**src/rtl/array_0_6_ctrl.sv**
```systemverilog
// array_0_6_ctrl: 1RW SRAM access controller with read/write round-robin and response FIFO.
// Optional init sweep: define ARRAY_0_6_CTRL_INIT_EN.
module array_0_6_ctrl #(
  parameter int ADDR_W = 14,
  parameter int DATA_W = 32,
  parameter int RESP_DEPTH = 4,
  parameter logic [DATA_W-1:0] INIT_VALUE = '0
) (
  input  logic              clock,
  input  logic              reset_n,
  input  logic              rd_req_valid,
  output logic              rd_req_ready,
  input  logic [ADDR_W-1:0] rd_req_addr,
  output logic              rd_resp_valid,
  input  logic              rd_resp_ready,
  output logic [DATA_W-1:0] rd_resp_data,
  input  logic              wr_req_valid,
  output logic              wr_req_ready,
  input  logic [ADDR_W-1:0] wr_req_addr,
  input  logic [DATA_W-1:0] wr_req_data,
  output logic              init_done,
  output logic [ADDR_W-1:0] sram_addr,
  output logic              sram_en,
  output logic              sram_wmode,
  output logic [DATA_W-1:0] sram_wdata,
  input  logic [DATA_W-1:0] sram_rdata
);

  localparam int PW = (RESP_DEPTH > 1) ? $clog2(RESP_DEPTH) : 1;
  localparam int NW = $clog2(RESP_DEPTH + 1);
  localparam int CW = $clog2(RESP_DEPTH + 3) + 1;

  logic              run;
  logic              last_wr;
  logic              rd_fire;
  logic              wr_fire;
  logic              has_credit;
  logic [CW-1:0]     used;

  logic              p1;
  logic              p2;
  logic [NW-1:0]     count;
  logic [PW-1:0]     wp;
  logic [PW-1:0]     rp;
  logic [DATA_W-1:0] mem [RESP_DEPTH];
  logic              push;
  logic              pop;

`ifdef ARRAY_0_6_CTRL_INIT_EN
  typedef enum logic {S_INIT, S_RUN} state_t;
  state_t            state;
  logic [ADDR_W-1:0] cnt;
  logic              swept;
  assign run = (state == S_RUN);
`else
  logic run_q;
  logic unused_init;
  assign run = run_q;
  assign init_done = 1'b1;
  assign unused_init = ^INIT_VALUE;
`endif

  function automatic logic [PW-1:0] nxt(input logic [PW-1:0] p);
    return (p == PW'(RESP_DEPTH - 1)) ? '0 : p + PW'(1);
  endfunction

  // Credits: FIFO slots not yet claimed by stored or in-flight reads.
  always_comb begin
    used = CW'(count) + CW'(p1) + CW'(p2);
    has_credit = (used < CW'(RESP_DEPTH));
    rd_req_ready = run & has_credit & (~wr_req_valid | last_wr);
    wr_req_ready = run & (~rd_req_valid | ~last_wr | ~has_credit);
    rd_fire = rd_req_valid & rd_req_ready;
    wr_fire = wr_req_valid & wr_req_ready;
    push = p2;
    pop = rd_resp_valid & rd_resp_ready;
  end

  assign rd_resp_valid = (count != '0);
  assign rd_resp_data = mem[rp];

  // Control FSM: init sweep, then arbitrated access onto the RW port.
  always_ff @(posedge clock or negedge reset_n) begin
    if (!reset_n) begin
      sram_en <= 1'b0;
      sram_wmode <= 1'b0;
      sram_addr <= '0;
      sram_wdata <= '0;
      last_wr <= 1'b1;
`ifdef ARRAY_0_6_CTRL_INIT_EN
      state <= S_INIT;
      cnt <= '0;
      swept <= 1'b0;
      init_done <= 1'b0;
`else
      run_q <= 1'b0;
`endif
    end else begin
`ifdef ARRAY_0_6_CTRL_INIT_EN
      if (state == S_INIT) begin
        if (swept) begin
          sram_en <= 1'b0;
          sram_wmode <= 1'b0;
          state <= S_RUN;
          init_done <= 1'b1;
        end else begin
          sram_en <= 1'b1;
          sram_wmode <= 1'b1;
          sram_addr <= cnt;
          sram_wdata <= INIT_VALUE;
          cnt <= cnt + ADDR_W'(1);
          swept <= (cnt == {ADDR_W{1'b1}});
        end
      end else begin
`else
      begin
        run_q <= 1'b1;
`endif
        unique case (1'b1)
          rd_fire: begin
            sram_en <= 1'b1;
            sram_wmode <= 1'b0;
            sram_addr <= rd_req_addr;
            last_wr <= 1'b0;
          end
          wr_fire: begin
            sram_en <= 1'b1;
            sram_wmode <= 1'b1;
            sram_addr <= wr_req_addr;
            sram_wdata <= wr_req_data;
            last_wr <= 1'b1;
          end
          default: begin
            sram_en <= 1'b0;
          end
        endcase
      end
    end
  end

  // Read tracking and response FIFO; capture lands two cycles after accept.
  always_ff @(posedge clock or negedge reset_n) begin
    if (!reset_n) begin
      p1 <= 1'b0;
      p2 <= 1'b0;
      count <= '0;
      wp <= '0;
      rp <= '0;
      for (int i = 0; i < RESP_DEPTH; i++) begin
        mem[i] <= '0;
      end
    end else begin
      p1 <= rd_fire;
      p2 <= p1;
      if (push) begin
        mem[wp] <= sram_rdata;
        wp <= nxt(wp);
      end
      if (pop) begin
        rp <= nxt(rp);
      end
      if (push && !pop) begin
        count <= count + NW'(1);
      end else if (!push && pop) begin
        count <= count - NW'(1);
      end
    end
  end

endmodule

```
**config.mk**
```make
export PLATFORM = ihp-sg13g2
export DESIGN_NAME = array_0_6_ctrl
export DESIGN_NICKNAME = d
export VERILOG_FILES = /design/src/rtl/array_0_6_ctrl.sv
export SDC_FILE = /design/constraint.sdc
export NUM_CORES = 1
export LEC_CHECK = 0
export BUFFER_PORTS_ARGS = -buffer_cell sg13g2_buf_2
export CAP_MARGIN = 20
export CORE_ASPECT_RATIO = 1.2
export CORE_MARGIN = 30
export CORE_UTILIZATION = 56
export CTS_BUF_LIST = sg13g2_buf_8
export DETAILED_ROUTE_END_ITERATION = 6
export GPL_TIMING_DRIVEN = 0
export MAX_ROUTING_LAYER = Metal4
export PLACE_DENSITY_LB_ADDON = 0.1
export SYNTH_ARGS = -nofsm -noshare
export SYNTH_HDL_FRONTEND = slang
export SYNTH_SLANG_ARGS = --single-unit
export TNS_END_PERCENT = 5
```
**constraint.sdc**
```tcl
create_clock -name clock -period 1.5 [get_ports clock]
set_input_delay 0.3 -clock clock [delete_from_list [all_inputs] [get_ports clock]]
set_output_delay 0.3 -clock clock [all_outputs]
set_load 0.05 [all_outputs]
```
==> After elaboration in Yosys (flattened, before gate mapping) <==
Index checks and enable logic that the tools add are counted.
{ "word_totals": {"out_inout_bits": 84, "in_bits": 97, "regBits": 187, "wordCells": 64} }
{ "classes": {"n_reduce_logical": 9, "magnitude_cmp": 4, "eq_ne": 2, "n_mux": 13, "bitwise_logic": 15, "add_sub_neg": 6} }
{ "ops": {"columns": ["cell", "count"], "rows": [
  ["bitwise mux 128 bit", 1],
  ["2-to-1 mux 32 bit", 3],
  ["binary-select mux 32 bit (select 2 bit)", 1],
  ["demux 32 bit (select 2 bit)", 1],
  ["case mux 14 bit (2 select lines)", 1],
  ["AND 1 bit", 6],
  [">= comparator 3 bit, second input constant", 2],
  ["2-to-1 mux 3 bit", 2],
  ["inverter 2 -> 3 bit", 2],
  ["adder 2 x 1 -> 2 bit, second input constant", 2],
  ["adder 3 x 1 -> 4 bit", 1],
  ["adder 4 x 1 -> 4 bit", 1],
  ["equality test 2 bit, second input constant", 2],
  ["< comparator 4 x 3 -> 1 bit, second input constant", 1],
  ["2-to-1 mux 2 bit", 2],
  ["inverter 1 bit", 4],
  ["nonzero test 2 bit", 2],
  ["adder 3 x 1 -> 3 bit, second input constant", 1],
  ["logical AND 1 bit", 3],
  ["< comparator 3 x 1 -> 1 bit, second input constant", 1],
  ["OR 1 bit", 3],
  ["nonzero test 3 bit", 1],
  ["subtractor 3 x 1 -> 3 bit, second input constant", 1],
  ["zero test 1 bit", 2],
  ["other kinds (3)", 3]
]} }

==> Depth between registers and ports, before layout <==
Gate-level depths: netlist of run 1.
{ "logic_depth": {"ltp_word": 9, "ltp_mapped": 9, "ltp_nobuf": 5} }

==> Least setup slack after synthesis of run 1 <==
OpenSTA, ideal clock, no wires.
{ "synth_path": {"path_type": "register to output", "start": "register rp[0]", "end": "output port rd_resp_data[10]", "path_stages_with_launch": 4, "path_slack_ps": 265, "arrival_time_ps": 935, "required_ps": 1200, "path_cell_list": "dfrbpq_1 buf_2 buf_2 mux4_1"} }
{ "synth_between": {"elab_chain_cells": 4} }
{ "synth_rtl": {"columns": ["element", "line", "rtl"], "rows": [
  ["from (decl)", "44", "logic [PW-1:0] rp;"],
  ["from (signal assigned)", "160", "rp <= nxt(rp);"],
  ["inverter 2 -> 3 bit (implied by the code)", "80", "assign rd_resp_data = mem[rp];"],
  ["binary-select mux 32 bit (select 2 bit)", "80", null],
  ["2-to-1 mux 32 bit (implied by the code) (2 in a row)", "80", null],
  ["to (decl)", "16", "output logic [DATA_W-1:0] rd_resp_data,"]
]} }
Every way passes these cells. The select of a mux whose other input is x is not followed.

==> Worst setup path in the final report of run 1 <==
{ "layout_path": {"start": "register rp[0]", "end": "output port rd_resp_data[25]"} }
Same word-level chain as after synthesis.

==> results of run 1 <==
## metrics by stage
step / setup WS (ns) / std cells / setup TNS (ns) / hold slack [ns]
6_report: 0.0514 / 799 / 0 / 0.189
4_1_cts: -0.00942 / 799 / -0.00942 / 0.168
3_5_place_dp: -0.302 / 745 / -8.73 / 0.219
3_3_place_gp: -1.16 / 685 / -207.49 / 0.208
5_1_grt: -0.0128 / 799 / -0.0395 / 0.160
2_1_floorplan: 0.265 / 506 / 0 / 0.204
## power breakdown
group	switching [mW]	internal [mW]
registers	0.750	9.69
clock network	1.38	2.40
logic	3.84	3.50
total	5.96	15.6
## registers in the layout, summed over array words and instances, names as in the netlist
register	cells
sram_addr	14
p1	1
run	1
last_wr	1
count	3
wp	2
mem	128
sram_wmode	1
p2	1
sram_wdata	32
sram_en	1
rp	2
## worst paths after layout
check / startpoint / to / slack [ns]
max reg2reg: p2 / sram_addr[12] / 0.11
max in group asynchronous: reset_n / sram_addr[7] / 0.32
min: wr_req_data[31] / sram_wdata[31] / 0.19
min reg2reg: p1 / p2 / 0.23
min in group asynchronous: reset_n / mem[5] / 0.53
max: rp[0] / rd_resp_data[25] / 0.05
## worst reg2reg max path, stage delays in order, from the launching register on
cell and delay, ns:
dfrbpq_1 0.18, buf_8 0.08, buf_8 0.08, o21ai_1 0.07, a21o_2 0.17, a21oi_2 0.08
buf_2 0.11, or2_1 0.12, buf_8 0.09, buf_8 0.07, buf_2 0.11, o21ai_1 0.11
## per-layer routing
metal,part of all wire,track usage,vias up
Metal1,-,-,2610
Metal5,0,-,-
Metal4,0.0084,0,0
Metal3,0.46,0.136,56
Metal2,0.53,0.197,2476
## area by class of cell
| cell class | count | area (um^2) | share of cell area |
|---|---|---|---|
| tie cells | 2 | 14.5 | 0.000799 |
| multi-input cells | 264 | 4860 | 0.268 |
| clock buffers | 49 | 1160 | 0.0636 |
| flip-flops and latches | 187 | 9160 | 0.504 |
| plain buffers | 34 | 461 | 0.0254 |
| repair buffers | 240 | 2390 | 0.131 |
| clock inverters | 5 | 27.2 | 0.00150 |
| inverters | 18 | 98.0 | 0.00539 |
## kinds of logic after synthesis
logic type      count (synthesis)  share of synthesized area
other cells                     1                   0.000499
flops                         187                      0.630
compound gates                 40                     0.0280
buf+inv                        53                     0.0353
xor+xnor                        6                    0.00599
simple gates                   26                     0.0166
mux                           192                      0.284
## synthesized netlist by cell type
library cell  instances
nor3_2                2
xnor2_1               4
nor2_2                2
nand3b_1              1
mux2_1              160
dfrbpq_1            187
buf_1                 8
a21o_2                1
a21oi_1               3
inv_1                18
nor2b_1               1
a21o_1                1
a21oi_2               2
nand2_1               6
buf_4                 2
and2_1                1
mux4_1               32
tiehi                 1
buf_8                 7
xor2_1                2
o21ai_1              19
nand2b_1              4
nor2_1                3
nor3_1                2
buf_2                18
or2_1                 1
a22oi_1              14
nand3_1               3
## timing repair
action	in CTS	in global routing
setup buffers	1	0
pin swaps	1	3
endpoints found under the setup margin	84	67
resized for setup	55	17
==> results.sh, run 1 <==
export IMPL_status="finished, violations left"
export IMPL_violations="max-fanout violations"
export IMPL_timing_fmax_mhz=690
export IMPL_fin_skew_ns=0.00334
export IMPL_crit_path_top_delay_cell="mux4_1"
export IMPL_total_power_mw=21.6
export IMPL_syn_area_per_cell_um2=28.8
export IMPL_drt_initial_drc_count=172
export IMPL_worst_skew_pair_late_latency_ns=0.30
export IMPL_placed_cell_area_um2=16600
export IMPL_number_of_buffers_inserted_during_clock_tree_synthesis=49
export IMPL_timing_hold_worst_path_depth=2
export IMPL_top_level_pins=181
export IMPL_wl_metal2_mm=16.2
export IMPL_fp_dieW_um=207
export IMPL_avgViaCountPerCell=6.44
export IMPL_path_delay_family="buffers and inverters"
export IMPL_grt_use_total=0.113
export IMPL_post_synthesis_instance_area_um2=14500
export IMPL_buffering_stage_count_on_the_worst_path_with_inverters_included=4
export IMPL_grt_antenna_before_repair=0
export IMPL_post_synth_top_area_cell="dfrbpq_1"
export IMPL_layout_cells_most_common_list="dfrbpq_1, buf_2, mux2_1"
export IMPL_finalHoldViolations=0
export IMPL_die_area_um2=49000
export IMPL_cp_end_kind="primary output"
export IMPL_cts_htree_levels=5
export IMPL_route_final_wire_length_mm=30.4
export IMPL_ys_warn_count=1
export IMPL_detail_route_drc_violations=0
export IMPL_via_count=5142
export IMPL_maxSlewViolCount=0
export IMPL_metal3WireLength_mm=13.9
export IMPL_metal4RoutedLength_um=254
export IMPL_max_slew_margin=0.885
export IMPL_ys_seq_elements=187
export IMPL_via_count_of_the_first_global_routing_pass=5943
export IMPL_rsz0062_at_grt="yes"
export IMPL_first_pass_grt_wire_length_mm=44.9
export IMPL_syn_instance_count=505
export IMPL_drt_first_pass_iters=4
export IMPL_worst_r2r_path_depth=11
export IMPL_filler_cells_inserted=996
export IMPL_critPathMaxFanout=8
export IMPL_yosysSeqAreaShare=0.630
export IMPL_setup_viol_count_final=0
export IMPL_wp_data_arrival_ns=1.15
export IMPL_clk_pin_slew_ns=0.03
export IMPL_place_hpwl_mm=23.7
export IMPL_powerDensity_nw_per_um2=1190
export IMPL_yosysTopAreaCellShare=0.630
export IMPL_cts_tree="done"
export IMPL_core_region_area_um2=25500
export IMPL_power_leakage_nw=627
export IMPL_hold_buffers=0
export IMPL_effective_utilization_at_floorplan=0.571
export IMPL_route_detailed_wl_per_inst_um=38.0
export IMPL_grt_max_degree=17
export IMPL_clock_tree_root_cell="buf_8"
export IMPL_synth_cell_types=28
export IMPL_globalRoute_totalOverflow=0
export IMPL_final_period_util=0.966
export IMPL_timing_hold_worst_class="in2reg"
export IMPL_n_antenna_cell=0
export IMPL_synth_top_cells_by_area="dfrbpq_1, mux2_1, mux4_1"
export IMPL_worst_pin_slew_ns=0.289
export IMPL_final_layout_size_suffix_gt1_frac=0.357
export IMPL_timing_max_cap_violations=0
export IMPL_mostFrequentLayoutCell="dfrbpq_1"
export IMPL_utilization=0.714
export IMPL_floorplan_rows=46
export IMPL_worst_path_most_repeated_cell="buf_4"
export IMPL_stdcell_area_um2=18200
export IMPL_finalNetCount=893
export IMPL_path_class="reg2out"
export IMPL_routabilityCongestion=0.762
export IMPL_die_height_um=237
export IMPL_min_period_ns=1.45
export IMPL_clock_buffer_depth=3
export IMPL_delay_of_the_slowest_cell_on_the_worst_path_ns=0.23
export IMPL_numPortBuffers=179
export IMPL_maximum_vdd_drop_v=0.0101
export IMPL_cp_num_cells=5
export IMPL_cts_num_sinks=187
export IMPL_cp_required_ns=1.20
export IMPL_count_of_antenna_violating_nets_left_after_detailed_routing=0
export IMPL_syn_to_final_growth_pct=25.0
export IMPL_tap_cells=0
export IMPL_critical_path_cell_chain="buf_8 > buf_4 > buf_16 > mux4_1 > buf_4"
export IMPL_drv_fanout=1
export IMPL_start_kind="flip-flop"
(Power assumes the default switching activity.)
==> run 2: changes to the inputs <==
ABC_AREA = 1   (was unset)
CORE_ASPECT_RATIO = unset   (was 1.2)
SLEW_MARGIN = 20   (was unset)
==> run 2 against run 1 <==
  * The run still ends with max-fanout violations unresolved
  * Die area grew 2.8%
  * Synthesized cell count rose by 81%
  * Final cell count increased by 55%
  * Clock power rose by 1%
  * Highest routed layer unchanged
  * Critical path depth is 1 higher
  * Wire length is 25% higher
==> results.sh, run 2 <==
export IMPL_status="finished, violations left"
export IMPL_violations="max-fanout violations"
export IMPL_syn_to_final_growth_pct=29.0
export IMPL_syn_instance_count=912
export IMPL_timing_hold_worst_class="in2reg"
export IMPL_drt_initial_drc_count=387
export IMPL_dp_worst_setup_slack_ns=-0.143
export IMPL_powerDensity_nw_per_um2=1180
export IMPL_top_level_pins=181
export IMPL_ys_seq_elements=187
export IMPL_number_of_buffers_inserted_during_clock_tree_synthesis=49
export IMPL_grt_antenna_before_repair=0
export IMPL_cts_tree="done"
export IMPL_effective_utilization_at_floorplan=0.569
export IMPL_worst_skew_pair_late_latency_ns=0.31
export IMPL_start_kind="flip-flop"
export IMPL_path_delay_family="buffers and inverters"
export IMPL_clock_buffer_depth=3
export IMPL_fin_skew_ns=0.0128
export IMPL_max_slew_margin=0.900
export IMPL_ys_warn_count=1
export IMPL_synth_cell_types=22
export IMPL_delay_of_the_slowest_cell_on_the_worst_path_ns=0.21
export IMPL_min_period_ns=1.46
export IMPL_worst_slack_ns=0.0355
export IMPL_die_area_um2=50300
export IMPL_maximum_vdd_drop_v=0.0200
export IMPL_crit_path_top_delay_cell="dfrbpq_2"
export IMPL_cts_num_sinks=187
export IMPL_final_period_util=0.976
export IMPL_post_synth_top_area_cell="dfrbpq_1"
export IMPL_power_leakage_nw=605
export IMPL_maxSlewViolCount=0
export IMPL_timing_fmax_mhz=683
export IMPL_globalRoute_totalOverflow=0
export IMPL_critPathMaxFanout=8
export IMPL_post_synthesis_instance_area_um2=15100
export IMPL_core_region_area_um2=26600
export IMPL_largest_register_ffs=128
export IMPL_layout_top_registers="mem (128), sram_wdata (32), sram_addr (14)"
export IMPL_detail_route_drc_violations=0
export IMPL_via_count_of_the_first_global_routing_pass=7832
export IMPL_setup_viol_count_final=0
export IMPL_utilization=0.734
export IMPL_path_class="reg2out"
export IMPL_buffering_stage_count_on_the_worst_path_with_inverters_included=4
export IMPL_clk_pin_slew_ns=0.03
export IMPL_syn_area_per_cell_um2=16.6
export IMPL_ys_top_cells_by_count="nand2_1, dfrbpq_1, o21ai_1, inv_1, a21oi_1"
export IMPL_n_antenna_cell=0
export IMPL_finalHoldViolations=0
export IMPL_drt_first_pass_iters=4
export IMPL_max_flop_register="mem"
export IMPL_wp_data_arrival_ns=1.16
export IMPL_cp_end_kind="primary output"
export IMPL_tap_cells=0
export IMPL_timing_max_cap_violations=0
export IMPL_grt_max_degree=17
export IMPL_route_detailed_wl_per_inst_um=30.5
export IMPL_floorplan_rows=43
export IMPL_clock_tree_root_cell="buf_8"
export IMPL_synth_top_cells_by_area="dfrbpq_1, nand2_1, o21ai_1"
export IMPL_rsz0062_at_grt="yes"
export IMPL_yosysTopAreaCellShare=0.605
export IMPL_final_layout_size_suffix_gt1_frac=0.250
export IMPL_critical_path_cell_chain="buf_8 > buf_16 > buf_16 > a21oi_2 > a22oi_1 > buf_8"
export IMPL_avgViaCountPerCell=6.04
export IMPL_fp_dieW_um=224
export IMPL_whs_ns=0.164
export IMPL_numPortBuffers=179
export IMPL_yosysSeqAreaShare=0.605
export IMPL_worst_pin_slew_ns=0.252
export IMPL_filler_cells_inserted=1175
export IMPL_route_final_wire_length_mm=37.8
export IMPL_cts_htree_levels=5
export IMPL_grt_use_total=0.135
export IMPL_finalNetCount=1335
export IMPL_layout_cells_most_common_list="nand2_1, dfrbpq_1, buf_2"
export IMPL_yosysMostFrequentCell="nand2_1"
export IMPL_die_height_um=224
export IMPL_via_count=7492
export IMPL_count_of_antenna_violating_nets_left_after_detailed_routing=0
export IMPL_first_pass_grt_wire_length_mm=56.7
export IMPL_routabilityCongestion=0.742
export IMPL_drv_fanout=1
export IMPL_yosys_most_used_dff="dfrbpq_1"
export IMPL_hold_buffers=0
export IMPL_place_hpwl_mm=28.5
export IMPL_mostFrequentLayoutCell="nand2_1"
export IMPL_cp_required_ns=1.20
-- run 2: final cells by class --
cell class                 count  area, um^2  area share
clock inverter                 5        27.2     0.00139
multi-input combinational    581        4920       0.252
clock buffer                  49        1160      0.0592
tie                            2        14.5    0.000744
buffer                        64         918      0.0470
sequential                   187        9160       0.469
timing repair buffer         276        2860       0.147
inverter                      77         455      0.0233
-- run 2: path summary, 6_finish.rpt --
check                          startpoint         endpoint  slack, ns  cells after the start
hold reg to reg                        p1               p2       0.21                      0
max in group asynchronous         reset_n     sram_addr[1]       0.32                      5
min in group asynchronous         reset_n          mem[98]       0.55                      3
setup / recovery                    rp[0]  rd_resp_data[1]       0.04                      6
hold / removal             wr_req_data[8]    sram_wdata[8]       0.16                      3
setup reg to reg                       p2          mem[83]       0.09                      9
-- run 2: tightest hold or removal path, delay by kind of cell --
| kind | cells | cell delay, ns |
|---|---|---|
| buffers and inverters | 2 | 0.09 |
| AOI/OAI and AO/OA | 1 | 0.05 |
-- run 2: power breakdown --
part	switching, mW	internal, mW
combinational	5.17	3.34
clock	1.42	2.40
sequential	0.794	9.85
total	7.38	15.6
-- run 2: timing repair --
item                                    in CTS  in global routing
hold endpoints to repair                     0                  0
pin swaps                                    7                  7
setup buffers                                4                  1
endpoints found under the setup margin      32                 44
resized for setup                          112                 31
-- run 2: cells by family (layout without fill, tap and decap cells) --
| family | Yosys count | after routing | share of synthesized area |
|---|---|---|---|
| DFF | 187 | 187 | 0.605 |
| and+or+nand+nor | 311 | 311 | 0.155 |
| other | 1 | 2 | 0.000480 |
| AOI/OAI and AO/OA | 264 | 264 | 0.162 |
| buffers and inverters | 143 | 471 | 0.0712 |
| xor gates and xnor gates | 6 | 6 | 0.00576 |
-- run 2: routing by layer --
layer / up-vias / wire length [um] / global-route usage
Metal1: 3806 / - / -
Metal2: 3487 / 18500 / 0.228
Metal3: 199 / 17900 / 0.167
Metal4: 0 / 1370 / 0.00162
Metal5: - / 0 / -
-- run 2: stage by stage --
stage                     setup TNS, ns  power [mW]  std cells  area (um^2)
after floorplan                       0        15.2        913        15100
after global placement          -233.63        17.4       1092        16800
after detailed placement          -2.42        17.7       1186        17400
after CTS                       -0.0193        22.7       1242        19400
after global routing             -0.117        24.0       1241        19500
final                                 0        23.0       1241        19500
